`config.mk`:
```
export PLATFORM = asap7
export DESIGN_NAME = hazard_ctrl
export DESIGN_NICKNAME = d
export VERILOG_FILES = /design/src/rtl/hazard_ctrl.sv
export SDC_FILE = /design/constraint.sdc
export NUM_CORES = 1
export LEC_CHECK = 0
export ABC_AREA = 1
export BUFFER_PORTS_ARGS = -buffer_cell BUFx3_ASAP7_75t_R
export CORE_UTILIZATION = 40
export CORNER = TC
export DETAILED_ROUTE_END_ITERATION = 12
export GPL_TIMING_DRIVEN = 0
export PLACE_DENSITY = 0.77
export SYNTH_ARGS = -nofsm -noshare
export SYNTH_HDL_FRONTEND = slang
export SYNTH_SLANG_ARGS = --single-unit
```
`constraint.sdc`:
```
# times in ps, capacitances in fF
create_clock -name clk -period 170 [get_ports clk]
set_input_delay 8.5 -clock clk [delete_from_list [all_inputs] [get_ports clk]]
set_output_delay 8.5 -clock clk [all_outputs]
set_load 5 [all_outputs]
```
`src/rtl/hazard_ctrl.sv`:
```
`default_nettype none
// ============================================================================
// Module   : hazard_ctrl
// Purpose  : Hazard controller for the 5-stage pipeline. It produces the
//            stall and flush controls for the IF/ID, ID/EX and EX/MEM stage
//            registers. It handles:
//              - load-use hazards, which cost one bubble
//              - taken branches and jumps resolved in MEM, which squash
//                three instructions
//              - multi-cycle data-memory busy, which freezes the pipeline
//            A busy watchdog raises a sticky timeout flag.
//
// Ports    : clk, rst              - clock, synchronous active-high reset
//            ID_EX_MemRead/RegRt   - load in EX and its destination
//            IF_ID_RegisterRs/Rt   - sources of the instruction in ID
//            EX_MEM_Branch_taken   - taken branch in MEM
//            EX_MEM_Jump           - jump in MEM
//            Mem_busy              - data memory not yet complete
//            PC_Write, IF_ID_Write - fetch-side enables
//            IF_Flush, ID_Hazard_lwstall, ID_Hazard_Branch, EX_Flush, Freeze
//                                  - stage-register controls
//            Hazard_timeout        - sticky watchdog flag
//            stall_count, flush_count - performance counters
//
// Options  : HAZARD_PERF_CNT_EN    - when defined, the performance counters
//            are built. Otherwise stall_count and flush_count read zero.
//
// Revision : 1.0 - initial release
// ============================================================================
module hazard_ctrl #(
    parameter int unsigned MAX_BUSY = 64,   // must be >= 1
    parameter int unsigned CNT_W    = 16
) (
    input  logic             clk,
    input  logic             rst,
    input  logic             ID_EX_MemRead,
    input  logic [4:0]       ID_EX_RegisterRt,
    input  logic [4:0]       IF_ID_RegisterRs,
    input  logic [4:0]       IF_ID_RegisterRt,
    input  logic             EX_MEM_Branch_taken,
    input  logic             EX_MEM_Jump,
    input  logic             Mem_busy,
    output logic             PC_Write,
    output logic             IF_ID_Write,
    output logic             IF_Flush,
    output logic             ID_Hazard_lwstall,
    output logic             ID_Hazard_Branch,
    output logic             EX_Flush,
    output logic             Freeze,
    output logic             Hazard_timeout,
    output logic [CNT_W-1:0] stall_count,
    output logic [CNT_W-1:0] flush_count
);

    localparam int unsigned c_BUSY_W = $clog2(MAX_BUSY + 1);
    localparam logic [c_BUSY_W-1:0] c_BUSY_MAX  = c_BUSY_W'(MAX_BUSY);
    localparam logic [c_BUSY_W-1:0] c_BUSY_LAST = c_BUSY_W'(MAX_BUSY - 1);

    typedef enum logic [1:0] {
        S_RUN       = 2'd0,
        S_LW_BUBBLE = 2'd1,
        S_FROZEN    = 2'd2
    } state_t;

    state_t state_q, state_d;

    logic w_lw_hz;
    logic w_redirect;
    logic w_lw_honour;

    logic [c_BUSY_W-1:0] busy_cnt_q;
    logic                timeout_q;

    // $zero is never a real dependency, so a load to r0 never stalls.
    assign w_lw_hz = ID_EX_MemRead && (ID_EX_RegisterRt != 5'd0) &&
                     ((ID_EX_RegisterRt == IF_ID_RegisterRs) ||
                      (ID_EX_RegisterRt == IF_ID_RegisterRt));

    assign w_redirect = EX_MEM_Branch_taken | EX_MEM_Jump;

    // The cycle right after a bubble still shows the same load in EX.
    // Mask it so that the same hazard does not trigger a second bubble.
    // The cycle that leaves FROZEN is treated like RUN.
    assign w_lw_honour = w_lw_hz && (state_q != S_LW_BUBBLE);

    // ------------------------------------------------------------------
    // Control outputs: combinational, priority busy > redirect > lw_hz
    // ------------------------------------------------------------------
    always_comb begin
        PC_Write          = 1'b0;
        IF_ID_Write       = 1'b0;
        IF_Flush          = 1'b0;
        ID_Hazard_lwstall = 1'b0;
        ID_Hazard_Branch  = 1'b0;
        EX_Flush          = 1'b0;
        Freeze            = 1'b0;
        if (rst) begin
            // All controls are held low.
        end else if (Mem_busy) begin
            // EX/MEM is held, so any pending redirect is seen again
            // once the memory completes.
            Freeze = 1'b1;
        end else if (w_redirect) begin
            PC_Write         = 1'b1;
            IF_ID_Write      = 1'b1;
            IF_Flush         = 1'b1;
            ID_Hazard_Branch = 1'b1;
            EX_Flush         = 1'b1;
        end else if (w_lw_honour) begin
            ID_Hazard_lwstall = 1'b1;
        end else begin
            PC_Write    = 1'b1;
            IF_ID_Write = 1'b1;
        end
    end

    // ------------------------------------------------------------------
    // Sequencing FSM
    // ------------------------------------------------------------------
    always_comb begin
        state_d = S_RUN;
        case (state_q)
            S_RUN, S_FROZEN: begin
                if (Mem_busy) begin
                    state_d = S_FROZEN;
                end else if (w_lw_hz && !w_redirect) begin
                    state_d = S_LW_BUBBLE;
                end
            end
            S_LW_BUBBLE: begin
                if (Mem_busy) begin
                    state_d = S_FROZEN;
                end
            end
            default: state_d = S_RUN;
        endcase
    end

    always_ff @(posedge clk) begin
        if (rst) begin
            state_q <= S_RUN;
        end else begin
            state_q <= state_d;
        end
    end

    // ------------------------------------------------------------------
    // Busy watchdog. The flag sets on the edge where the count of
    // consecutive busy cycles reaches MAX_BUSY, and it stays set until
    // reset.
    // ------------------------------------------------------------------
    always_ff @(posedge clk) begin
        if (rst) begin
            busy_cnt_q <= '0;
            timeout_q  <= 1'b0;
        end else if (Mem_busy) begin
            if (busy_cnt_q != c_BUSY_MAX) begin
                busy_cnt_q <= busy_cnt_q + 1'b1;
            end
            if (busy_cnt_q == c_BUSY_LAST) begin
                timeout_q <= 1'b1;
            end
        end else begin
            busy_cnt_q <= '0;
        end
    end

    assign Hazard_timeout = timeout_q;

    // ------------------------------------------------------------------
    // Optional performance counters. They saturate and never wrap.
    // ------------------------------------------------------------------
`ifdef HAZARD_PERF_CNT_EN
    logic [CNT_W-1:0] stall_cnt_q;
    logic [CNT_W-1:0] flush_cnt_q;

    always_ff @(posedge clk) begin
        if (rst) begin
            stall_cnt_q <= '0;
            flush_cnt_q <= '0;
        end else begin
            if ((ID_Hazard_lwstall || Freeze) && (stall_cnt_q != '1)) begin
                stall_cnt_q <= stall_cnt_q + 1'b1;
            end
            if (IF_Flush && (flush_cnt_q != '1)) begin
                flush_cnt_q <= flush_cnt_q + 1'b1;
            end
        end
    end

    assign stall_count = stall_cnt_q;
    assign flush_count = flush_cnt_q;
`else
    assign stall_count = '0;
    assign flush_count = '0;
`endif

endmodule
`default_nettype wire
```
==> results of run 1 <==
==> Yosys cell counts, drive strengths merged <==
| cell type | n | area, um^2 |
|---|---|---|
| OA21 | 2 | 0.204 |
| XNOR2 | 7 | 1.17 |
| AOI21 | 4 | 0.467 |
| DFFHQN | 10 | 2.92 |
| OA211 | 1 | 0.117 |
| OAI21 | 3 | 0.350 |
| AND3 | 5 | 0.437 |
| BUF | 35 | 2.55 |
| XOR2 | 4 | 0.685 |
| NAND3 | 1 | 0.160 |
| TIELO | 1 | 0.0437 |
| OR3 | 4 | 0.350 |
| NOR2 | 8 | 0.816 |
| NOR3 | 3 | 0.481 |
| NAND2 | 11 | 1.14 |
| INV | 20 | 0.875 |
| AND2 | 1 | 0.0875 |
==> repair_timing <==
action,CTS,global route
setup buffers,5,2
pin swaps,6,1
endpoints found under the setup margin,8,8
hold endpoints to repair,1,0
hold buffers,1,0
gates resized for setup,3,1
==> worst max-delay path by stage <==
stage               cells after the start                          end  slack, ps
floorplan                               6   busy_cnt_q[6]$_SDFFE_PP0P_        -22
global placement                        6  Hazard_timeout$_SDFFE_PP0P_        -28
detailed placement                      6  Hazard_timeout$_SDFFE_PP0P_        -30
CTS                                     6                     PC_Write        -33
global route                            6                     PC_Write        -42
finish                                  6                     PC_Write        -32
==> cells in the final DEF, fill, tap and decap left out <==
cell / instances
OA211x2: 1
XNOR2x1: 3
INVx1: 17
AND2x2: 1
NOR2x1: 6
BUFx6f: 1
AND3x1: 5
NOR2x2: 2
OAI21x1: 3
DFFHQNx1: 10
AOI21x1: 4
NOR3x1: 3
NAND2x1: 8
NAND2x2: 3
XNOR2x2: 4
XOR2x1: 3
XOR2x2: 1
OR3x1: 4
OA21x2: 2
BUFx2: 38
BUFx3: 34
INVx2: 3
NAND3x1: 1
TIELOx1: 32
==> cell type report <==
cell class | instances | area, um^2 | share of cell area, %
Buffer | 35 | 2.57 | 13.7
Clock buffer | 3 | 0.219 | 1.17
Inverter | 20 | 0.919 | 4.90
Multi-Input combinational cell | 54 | 6.46 | 34.4
Sequential cell | 10 | 2.92 | 15.6
Tap cell | 40 | 1.17 | 6.22
Tie cell | 32 | 1.40 | 7.46
Timing Repair Buffer | 35 | 3.11 | 16.6
==> power breakdown <==
group	leakage [uW]	total, uW	switching, uW	internal, uW
logic	0.0153	86.2	49.7	36.5
registers	0.00221	71.6	0.923	70.6
clock network	0.000205	40.3	22.1	18.2
==> stage by stage <==
stage          cell area [um^2]  util [%]  hold slack, ps
6_report                   18.7      61.8            14.2
5_1_grt                    18.7      61.8            14.2
4_1_cts                    18.6      61.5            14.1
3_5_place_dp               17.8      58.8            43.0
3_3_place_gp               17.8      58.8            39.8
2_1_floorplan              14.2         -            21.9
==> kinds of logic (layout without fill, tap and decap cells) <==
family                 count (synthesis)  in the layout
other                                  1             32
AO/OA/AOI/OAI                         10             10
XOR/XNOR                              11             11
buffers and inverters                 55             93
AND/OR/NAND/NOR                       33             33
flip-flops                            10             10
==> worst min-delay path, stage by stage <==
cell     delay [ps]
BUFx2            13
BUFx3            16
INVx1             9
NAND2x1          12
OAI21x1           8
==> state kept, by name (all words and copies together) (netlist names) <==
signal,cells
Hazard_timeout,1
busy_cnt_q,7
state_q,2
==> metal layers <==
metal / global-route usage (%) / share of wire, %
M7: 0 / 0
M4: 4.59 / 16
M6: 0 / 0
M5: 3.25 / 9.0
M2: 7.64 / 27
M3: 10.7 / 47
==> impl_metrics.json, run 1 <==
{
  "io_buffers": 28,
  "drt_iter0_markers": 12,
  "clkTransAtPathRegs_ps": 18,
  "min_to": "Hazard_timeout$_SDFFE_PP0P_",
  "place_ws_ps": -30.2,
  "fp.coreArea_um2": 30.3,
  "place_congestion": 0.543,
  "status": "finished, violations left",
  "layout_setup_ws_ps": -32.0,
  "path_cells": "INVx1, AND2x2, INVx2, AOI21x1, BUFx3, BUFx6f",
  "wl_m3_um": 109,
  "cts_tree": "done",
  "setup-violations-final": 7,
  "vias": 958,
  "wl_m4_um": 38,
  "layoutNonFillerInstCount": 229,
  "nets": 212,
  "rsz0062_at_grt": "yes",
  "cts-root-buf": "BUFx2",
  "grt_pass1_wl_um": 405,
  "fillers": 176,
  "cp_data_arrival_time_ps": 193,
  "start_util_pct": 42.4,
  "overflow": 0,
  "end_kind": "primary output",
  "firstDrtPassIters": 2,
  "r2r_slack_ps": -19,
  "drv_cap": 0,
  "synthXorXnorAreaFrac_pct": 14.4,
  "cts_buffer_depth": 2,
  "maxSlewHeadroom_pct": 82.1,
  "dp_cells": 219,
  "crit_type": "reg2out",
  "crit_start": "state_q[0]$_SDFF_PP0_",
  "ys_seq_area_share_pct": 22.7,
  "cp.buffers_inverters": 4,
  "avgSynthCellArea_um2": 0.107,
  "finalHoldViolations": 0,
  "grt_max_degree": 9,
  "wl_um": 233,
  "dp_hpwl_um": 221,
  "cts_buffers": 3,
  "rr_endpoint": "Hazard_timeout$_SDFFE_PP0P_",
  "diodes": 0,
  "synth_simple_gate_area_share_pct": 27.0,
  "fin_tns_setup_ps": -138,
  "tightestPinTransition_ps": 57.2,
  "die_x_um": 7.67,
  "start_kind": "flip-flop",
  "finalCriticalPeriod_ps": 202,
  "hp-start": "rst",
  "first_global_vias": 1085,
  "fmax_mhz": 4950,
  "die_area_um2": 58.8,
  "cp_top_family": "buffers and inverters",
  "cts_sinks": 10,
  "ir_drop_v": 0.00675,
  "reg2reg_from": "busy_cnt_q[0]$_SDFFE_PP0P_",
  "maxSlewViolCount": 0,
  "power_leakage_uw": 0.0177,
  "rr_worst_depth": 6,
  "synth_comb_area_leader": "simple AND/OR/NAND/NOR gates",
  "yosysWarnings": 1,
  "rows": 20,
  "synth-compound-area-share_pct": 8.85,
  "h-tree-depth": 1,
  "final_layout_size_suffix_gt1_share_pct": 47.6,
  "power_density_mw_per_mm2": 10600,
  "synthAdderAreaFrac_pct": 0,
  "min_path_type": "in2reg",
  "synth_cells": 120,
  "ys_types": 21,
  "avgViaCountPerCell": 4.18,
  "worstPathRequired_ps": 162,
  "m2Wirelength_um": 63,
  "critPathSlowestCell": "DFFHQNx1",
  "hold_depth": 5,
  "fin_skew_ps": 2.26,
  "synthesis.area_um2": 12.8,
  "drc": 0,
  "grtUsageTotal_pct": 5.29,
  "crit_path_max_fanout": 2,
  "postRouteAntennaNets": 0,
  "ys_ff_latch": 10,
  "clk_latency_ps": 39,
  "die_h_um": 7.67,
  "power.total_uw": 198,
  "wl_per_cell_um": 1.02,
  "boundaryPins": 61,
  "period_share_pct": 119,
  "max_stage_delay_ps": 54,
  "syn2layout_area_growth_pct": 46.0,
  "failed_checks": "negative setup slack"
}
Power figures use the tool's default switching activity.
==> inputs of run 2 (changes only) <==
--- a/config.mk
+++ b/config.mk
@@ -7,7 +7,9 @@
 export LEC_CHECK = 0
 export ABC_AREA = 1
 export BUFFER_PORTS_ARGS = -buffer_cell BUFx3_ASAP7_75t_R
-export CORE_UTILIZATION = 40
+export CELL_PAD_IN_SITES_DETAIL_PLACEMENT = 1
+export CELL_PAD_IN_SITES_GLOBAL_PLACEMENT = 1
+export CORE_UTILIZATION = 28
 export CORNER = TC
 export DETAILED_ROUTE_END_ITERATION = 12
 export GPL_TIMING_DRIVEN = 0
==> run 2 against run 1 <==
Compared with the run above:
- the flow still finishes with violations (negative setup slack)
- design area up 2.5%
- clock power up 31%
- clock skew up 0.35 ps
- routed wire length up 11%
==> impl_metrics.json, run 2 (synthesis results as in run 1) <==
{
  "status": "finished, violations left",
  "failed_checks": "negative setup slack",
  "crit_start": "state_q[0]$_SDFF_PP0_",
  "period_share_pct": 120,
  "drv_cap": 0,
  "dpl_cell_area_um2": 18.1,
  "power_density_mw_per_mm2": 11000,
  "die_h_um": 8.77,
  "syn2layout_area_growth_pct": 49.6,
  "rows": 24,
  "die_x_um": 8.77,
  "stdcell_area_um2": 19.2,
  "layoutNonFillerInstCount": 238,
  "final_common_cell": "BUFx2",
  "firstDrtPassIters": 2,
  "crit_path_max_fanout": 2,
  "cp_data_arrival_time_ps": 196,
  "seqPwrFrac_pct": 33.9,
  "dp_cells": 227,
  "regMostFlops": "busy_cnt_q",
  "r2r_slack_ps": -25,
  "place_congestion": 0.514,
  "layout_setup_ws_ps": -34.0,
  "boundaryPins": 61,
  "io_buffers": 28,
  "combPwrFrac_pct": 41.1,
  "tightestPinTransition_ps": 55.0,
  "wl_per_cell_um": 1.09,
  "finalHoldViolations": 0,
  "fin_skew_ps": 2.62,
  "worstPathRequired_ps": 162,
  "cts_sinks": 10,
  "drc": 0,
  "h-tree-depth": 1,
  "nets": 212,
  "dp_hpwl_um": 239,
  "cts_buffer_depth": 2,
  "grt_max_degree": 9,
  "hold_ws_ps": 15.0,
  "largest_reg_flops": 7,
  "overflow": 0,
  "avgViaCountPerCell": 4.05,
  "rr_worst_depth": 6,
  "start_util_pct": 29.6,
  "grtUsageTotal_pct": 4.50,
  "grt_pass1_wl_um": 439,
  "min_path_type": "in2reg",
  "diodes": 0,
  "internal_power_uw": 136,
  "fin_tns_setup_ps": -180,
  "clkPwrFrac_pct": 25.1,
  "wl_um": 259,
  "vias": 965,
  "min_to": "state_q[0]$_SDFF_PP0_",
  "cts_buffers": 3,
  "maxSlewHeadroom_pct": 82.8,
  "maxSlewViolCount": 0,
  "drt_iter0_markers": 3,
  "clk_latency_ps": 39,
  "fillers": 351,
  "switching_share_pct": 35.6,
  "fmax_mhz": 4900,
  "clkTransAtPathRegs_ps": 19,
  "reg2reg_from": "busy_cnt_q[0]$_SDFFE_PP0P_",
  "cts-root-buf": "BUFx2",
  "postRouteAntennaNets": 0,
  "p_sw_uw": 75.1,
  "crit_type": "reg2out",
  "power_leakage_uw": 0.0181,
  "final_layout_size_suffix_gt1_share_pct": 47.9,
  "hp-start": "Mem_busy",
  "start_kind": "flip-flop",
  "first_global_vias": 1059,
  "ir_drop_v": 0.00219,
  "rsz0062_at_grt": "yes",
  "final_util_pct": 44.3,
  "fp.coreArea_um2": 43.4,
  "rr_endpoint": "Hazard_timeout$_SDFFE_PP0P_",
  "cts_tree": "done",
  "setup-violations-final": 8,
  "finalCriticalPeriod_ps": 204,
  "die_area_um2": 77.0,
  "final_cell_mix": "BUFx2 (38), BUFx3 (33), TIELOx1 (32), INVx1 (18), DFFHQNx1 (10)",
  "hold_depth": 4,
  "end_kind": "primary output"
}
-- run 2: changes by cell type in the layout (fill, tap and decap cells not counted), sizes merged --
cell  change
BUF       +1
-- run 2: repair_timing --
item	in CTS	in global routing
setup buffers	4	3
endpoints found under the hold margin	1	0
endpoints found under the setup margin	8	9
pin swaps	4	3
resized for setup	3	2
hold buffers	1	0
-- run 2: layout make-up --
cell class	count	area (um^2)	share of cell area, %
Sequential cell	10	2.92	15.2
Inverter	20	0.919	4.78
Tap cell	48	1.40	7.28
Multi-Input combinational cell	54	6.52	33.9
Tie cell	32	1.40	7.28
Timing Repair Buffer	35	3.16	16.5
Buffer	35	2.57	13.4
Clock buffer	4	0.335	1.75
-- run 2: per-stage QoR --
| step | worst slack, ps | power [uW] |
|---|---|---|
| after floorplan | -22.1 | 139 |
| after global placement | -29.0 | 157 |
| after detailed placement | -30.3 | 158 |
| after CTS | -34.3 | 211 |
| after global routing | -44.3 | 218 |
| final | -34.0 | 211 |
-- run 2: worst max-delay path by stage --
stage	slack, ps	end	depth (start not counted)
global placement	-29	Hazard_timeout$_SDFFE_PP0P_	6
global route	-44	PC_Write	6
floorplan	-22	busy_cnt_q[6]$_SDFFE_PP0P_	6
CTS	-34	PC_Write	6
finish	-34	PC_Write	6
detailed placement	-30	Hazard_timeout$_SDFFE_PP0P_	6
-- run 2: critical path: stages, from the launching register on --
cell,delay (ps)
DFFHQNx1,56
INVx1,16
AND2x2,24
INVx2,7
AOI21x1,13
BUFx3,21
BUFx6f,18
-- run 2: power by group through the flow --
stage | clock, uW | combinational, uW | sequential (uW)
global route | 56.5 | 90.5 | 71.3
finish | 52.9 | 86.6 | 71.4
detailed placement | 0 | 83.6 | 74.2
floorplan | 0 | 64.8 | 74.1
global placement | 0 | 83.2 | 74.2
CTS | 54.1 | 85.3 | 71.3
-- run 2: layer usage --
metal | routed length, um | global-route usage [%]
M2 | 74 | 6.86
M3 | 117 | 8.62
M4 | 46 | 4.61
M5 | 20 | 2.19
M6 | 0 | 0
M7 | 0 | 0
==> inputs of run 3 (changes only) <==
--- a/config.mk
+++ b/config.mk
@@ -9,11 +9,12 @@
 export BUFFER_PORTS_ARGS = -buffer_cell BUFx3_ASAP7_75t_R
 export CELL_PAD_IN_SITES_DETAIL_PLACEMENT = 1
 export CELL_PAD_IN_SITES_GLOBAL_PLACEMENT = 1
-export CORE_UTILIZATION = 28
+export CORE_UTILIZATION = 31
 export CORNER = TC
 export DETAILED_ROUTE_END_ITERATION = 12
+export GPL_ROUTABILITY_DRIVEN = 1
 export GPL_TIMING_DRIVEN = 0
-export PLACE_DENSITY = 0.77
+export PLACE_DENSITY = 0.8
 export SYNTH_ARGS = -nofsm -noshare
 export SYNTH_HDL_FRONTEND = slang
 export SYNTH_SLANG_ARGS = --single-unit
==> constraint.sdc (replaced) <==
# times in ps, capacitances in fF
create_clock -name clk -period 225 [get_ports clk]
set_input_delay 11.25 -clock clk [delete_from_list [all_inputs] [get_ports clk]]
set_output_delay 11.25 -clock clk [all_outputs]
set_load 5 [all_outputs]
==> run 3 against run 2 <==
Compared with the run above:
- routed wire length unchanged
- sequential share of layout area grew 0.76 points
- register-to-register slack improved by 55 ps
- worst hold slack gained 0.73 ps
- clock power shrank 45%
- sequential power down 24%
- the run now ends clean
- critical endpoint unchanged
- final cell count decreased by 3.8%
- global-route usage grew 0.36 points
- setup slack improved by 45 ps
- non-clock buffer count fell by 6
==> impl_metrics.json, run 3 (synthesis results as in run 1) <==
{
  "regMostFlops": "busy_cnt_q",
  "max_stage_delay_ps": 57,
  "rows": 23,
  "firstDrtPassIters": 2,
  "clkTransAtPathRegs_ps": 17,
  "final_layout_size_suffix_gt1_share_pct": 44.8,
  "setup-violations-final": 0,
  "layoutNonFillerInstCount": 229,
  "finalCriticalPeriod_ps": 214,
  "start_util_pct": 32.5,
  "tightestPinTransition_ps": 55.2,
  "m2Wirelength_um": 72,
  "cp_data_arrival_time_ps": 203,
  "drt_iter0_markers": 2,
  "cts_sinks": 10,
  "vias": 954,
  "cp.buffers_inverters": 4,
  "wl_m3_um": 119,
  "min_path_type": "in2reg",
  "drv_cap": 0,
  "power_leakage_uw": 0.0163,
  "overflow": 0,
  "fp.coreArea_um2": 39.6,
  "crit_path_max_fanout": 2,
  "grt_pass1_wl_um": 434,
  "end_kind": "primary output",
  "largest_reg_flops": 7,
  "wl_um": 259,
  "die_h_um": 8.44,
  "cp_top_family": "buffers and inverters",
  "finalHoldViolations": 0,
  "period_share_pct": 95.1,
  "fin_tns_setup_ps": 0,
  "ir_drop_v": 0.00209,
  "cts_buffers": 3,
  "power_density_mw_per_mm2": 8070,
  "final_common_cell": "BUFx2",
  "nets": 206,
  "maxSlewHeadroom_pct": 82.8,
  "cts_tree": "done",
  "diodes": 0,
  "postRouteAntennaNets": 0,
  "cts_buffer_depth": 2,
  "multi_input_area_um2": 6.46,
  "worstPathRequired_ps": 214,
  "regArea_um2": 2.92,
  "h-tree-depth": 1,
  "grtUsageTotal_pct": 4.85,
  "fin_skew_ps": 2.06,
  "cts-root-buf": "BUFx2",
  "crit_type": "reg2out",
  "place_congestion": 0.527,
  "fillers": 316,
  "io_buffers": 28,
  "wl_m4_um": 39,
  "boundaryPins": 61,
  "fmax_mhz": 4670,
  "avgViaCountPerCell": 4.17,
  "clk_latency_ps": 38,
  "die_x_um": 8.44,
  "maxSlewViolCount": 0,
  "drc": 0,
  "die_area_um2": 71.2,
  "dp_cells": 225,
  "start_kind": "flip-flop",
  "path_cells": "INVx2, AND2x2, INVx1, AOI21x1, BUFx2, BUFx3",
  "rsz0062_at_grt": "no",
  "status": "finished clean",
  "grt_max_degree": 9,
  "dp_hpwl_um": 254,
  "final_cell_mix": "BUFx2 (39), TIELOx1 (32), BUFx3 (28), INVx1 (19), DFFHQNx1 (10)",
  "wl_per_cell_um": 1.13,
  "first_global_vias": 1079,
  "critPathSlowestCell": "DFFHQNx1",
  "syn2layout_area_growth_pct": 42.5
}
run 3: layer usage:
metal | GRT usage (%) | vias to the layer above | part of all wire (%)
M1 | - | 412 | -
M2 | 7.23 | 433 | 28
M3 | 10.1 | 74 | 46
M4 | 3.90 | 35 | 15
M5 | 2.84 | 0 | 10
M6 | 0 | 0 | 0
M7 | 0 | - | 0
run 3: area by class of cell:
cell class / count / share of cell area [%]
clock buffer: 3 / 1.20
tap: 46 / 7.33
tie: 32 / 7.65
buffer: 35 / 13.9
inverter: 20 / 4.86
multi-input combinational: 54 / 35.3
sequential: 10 / 15.9
timing repair buffer: 29 / 13.8
run 3: path summary, 6_finish.rpt:
| check | from | endpoint | slack, ps | cells after the start |
|---|---|---|---|---|
| worst max-delay path | state_q[0]$_SDFF_PP0_ | PC_Write | 11 | 6 |
| worst min-delay path | rst | Hazard_timeout$_SDFFE_PP0P_ | 16 | 5 |
| worst max register to register | busy_cnt_q[0]$_SDFFE_PP0P_ | busy_cnt_q[6]$_SDFFE_PP0P_ | 30 | 6 |
| worst min register to register | state_q[1]$_SDFF_PP0_ | state_q[1]$_SDFF_PP0_ | 62 | 1 |
run 3: worst register-to-register path: stages, from the launching register on:
cell      delay, ps
DFFHQNx1         65
NOR2x2           20
NAND2x2          16
NOR2x2           16
NAND2x2          15
OR3x1            36
AOI21x1          15
run 3: power breakdown:
| part | total [uW] | switching (uW) | leakage [uW] | internal [uW] |
|---|---|---|---|---|
| combinational | 64.1 | 37.6 | 0.0139 | 26.5 |
| clock | 29.3 | 15.6 | 0.000205 | 13.7 |
| sequential | 54.2 | 0.790 | 0.00221 | 53.4 |
run 3: per-stage QoR:
step	power [uW]	instance area (um^2)	utilization, %	setup slack [ps]	hold WS (ps)
floorplan	105	14.2	-	32.8	24.7
global placement	119	18.0	45.5	27.1	42.9
detailed placement	120	18.0	45.5	25.1	43.9
CTS	148	18.3	46.2	5.90	15.2
global route	153	18.3	46.2	2.43	16.5
finish	148	18.3	46.2	11.0	15.7
run 3: timing repair:
item                                    in CTS  in global routing
endpoints found under the setup margin       0                  1
endpoints found under the hold margin        1                  0
gates resized for setup                      0                  1
setup buffers                                0                  0
hold buffers                                 1                  0
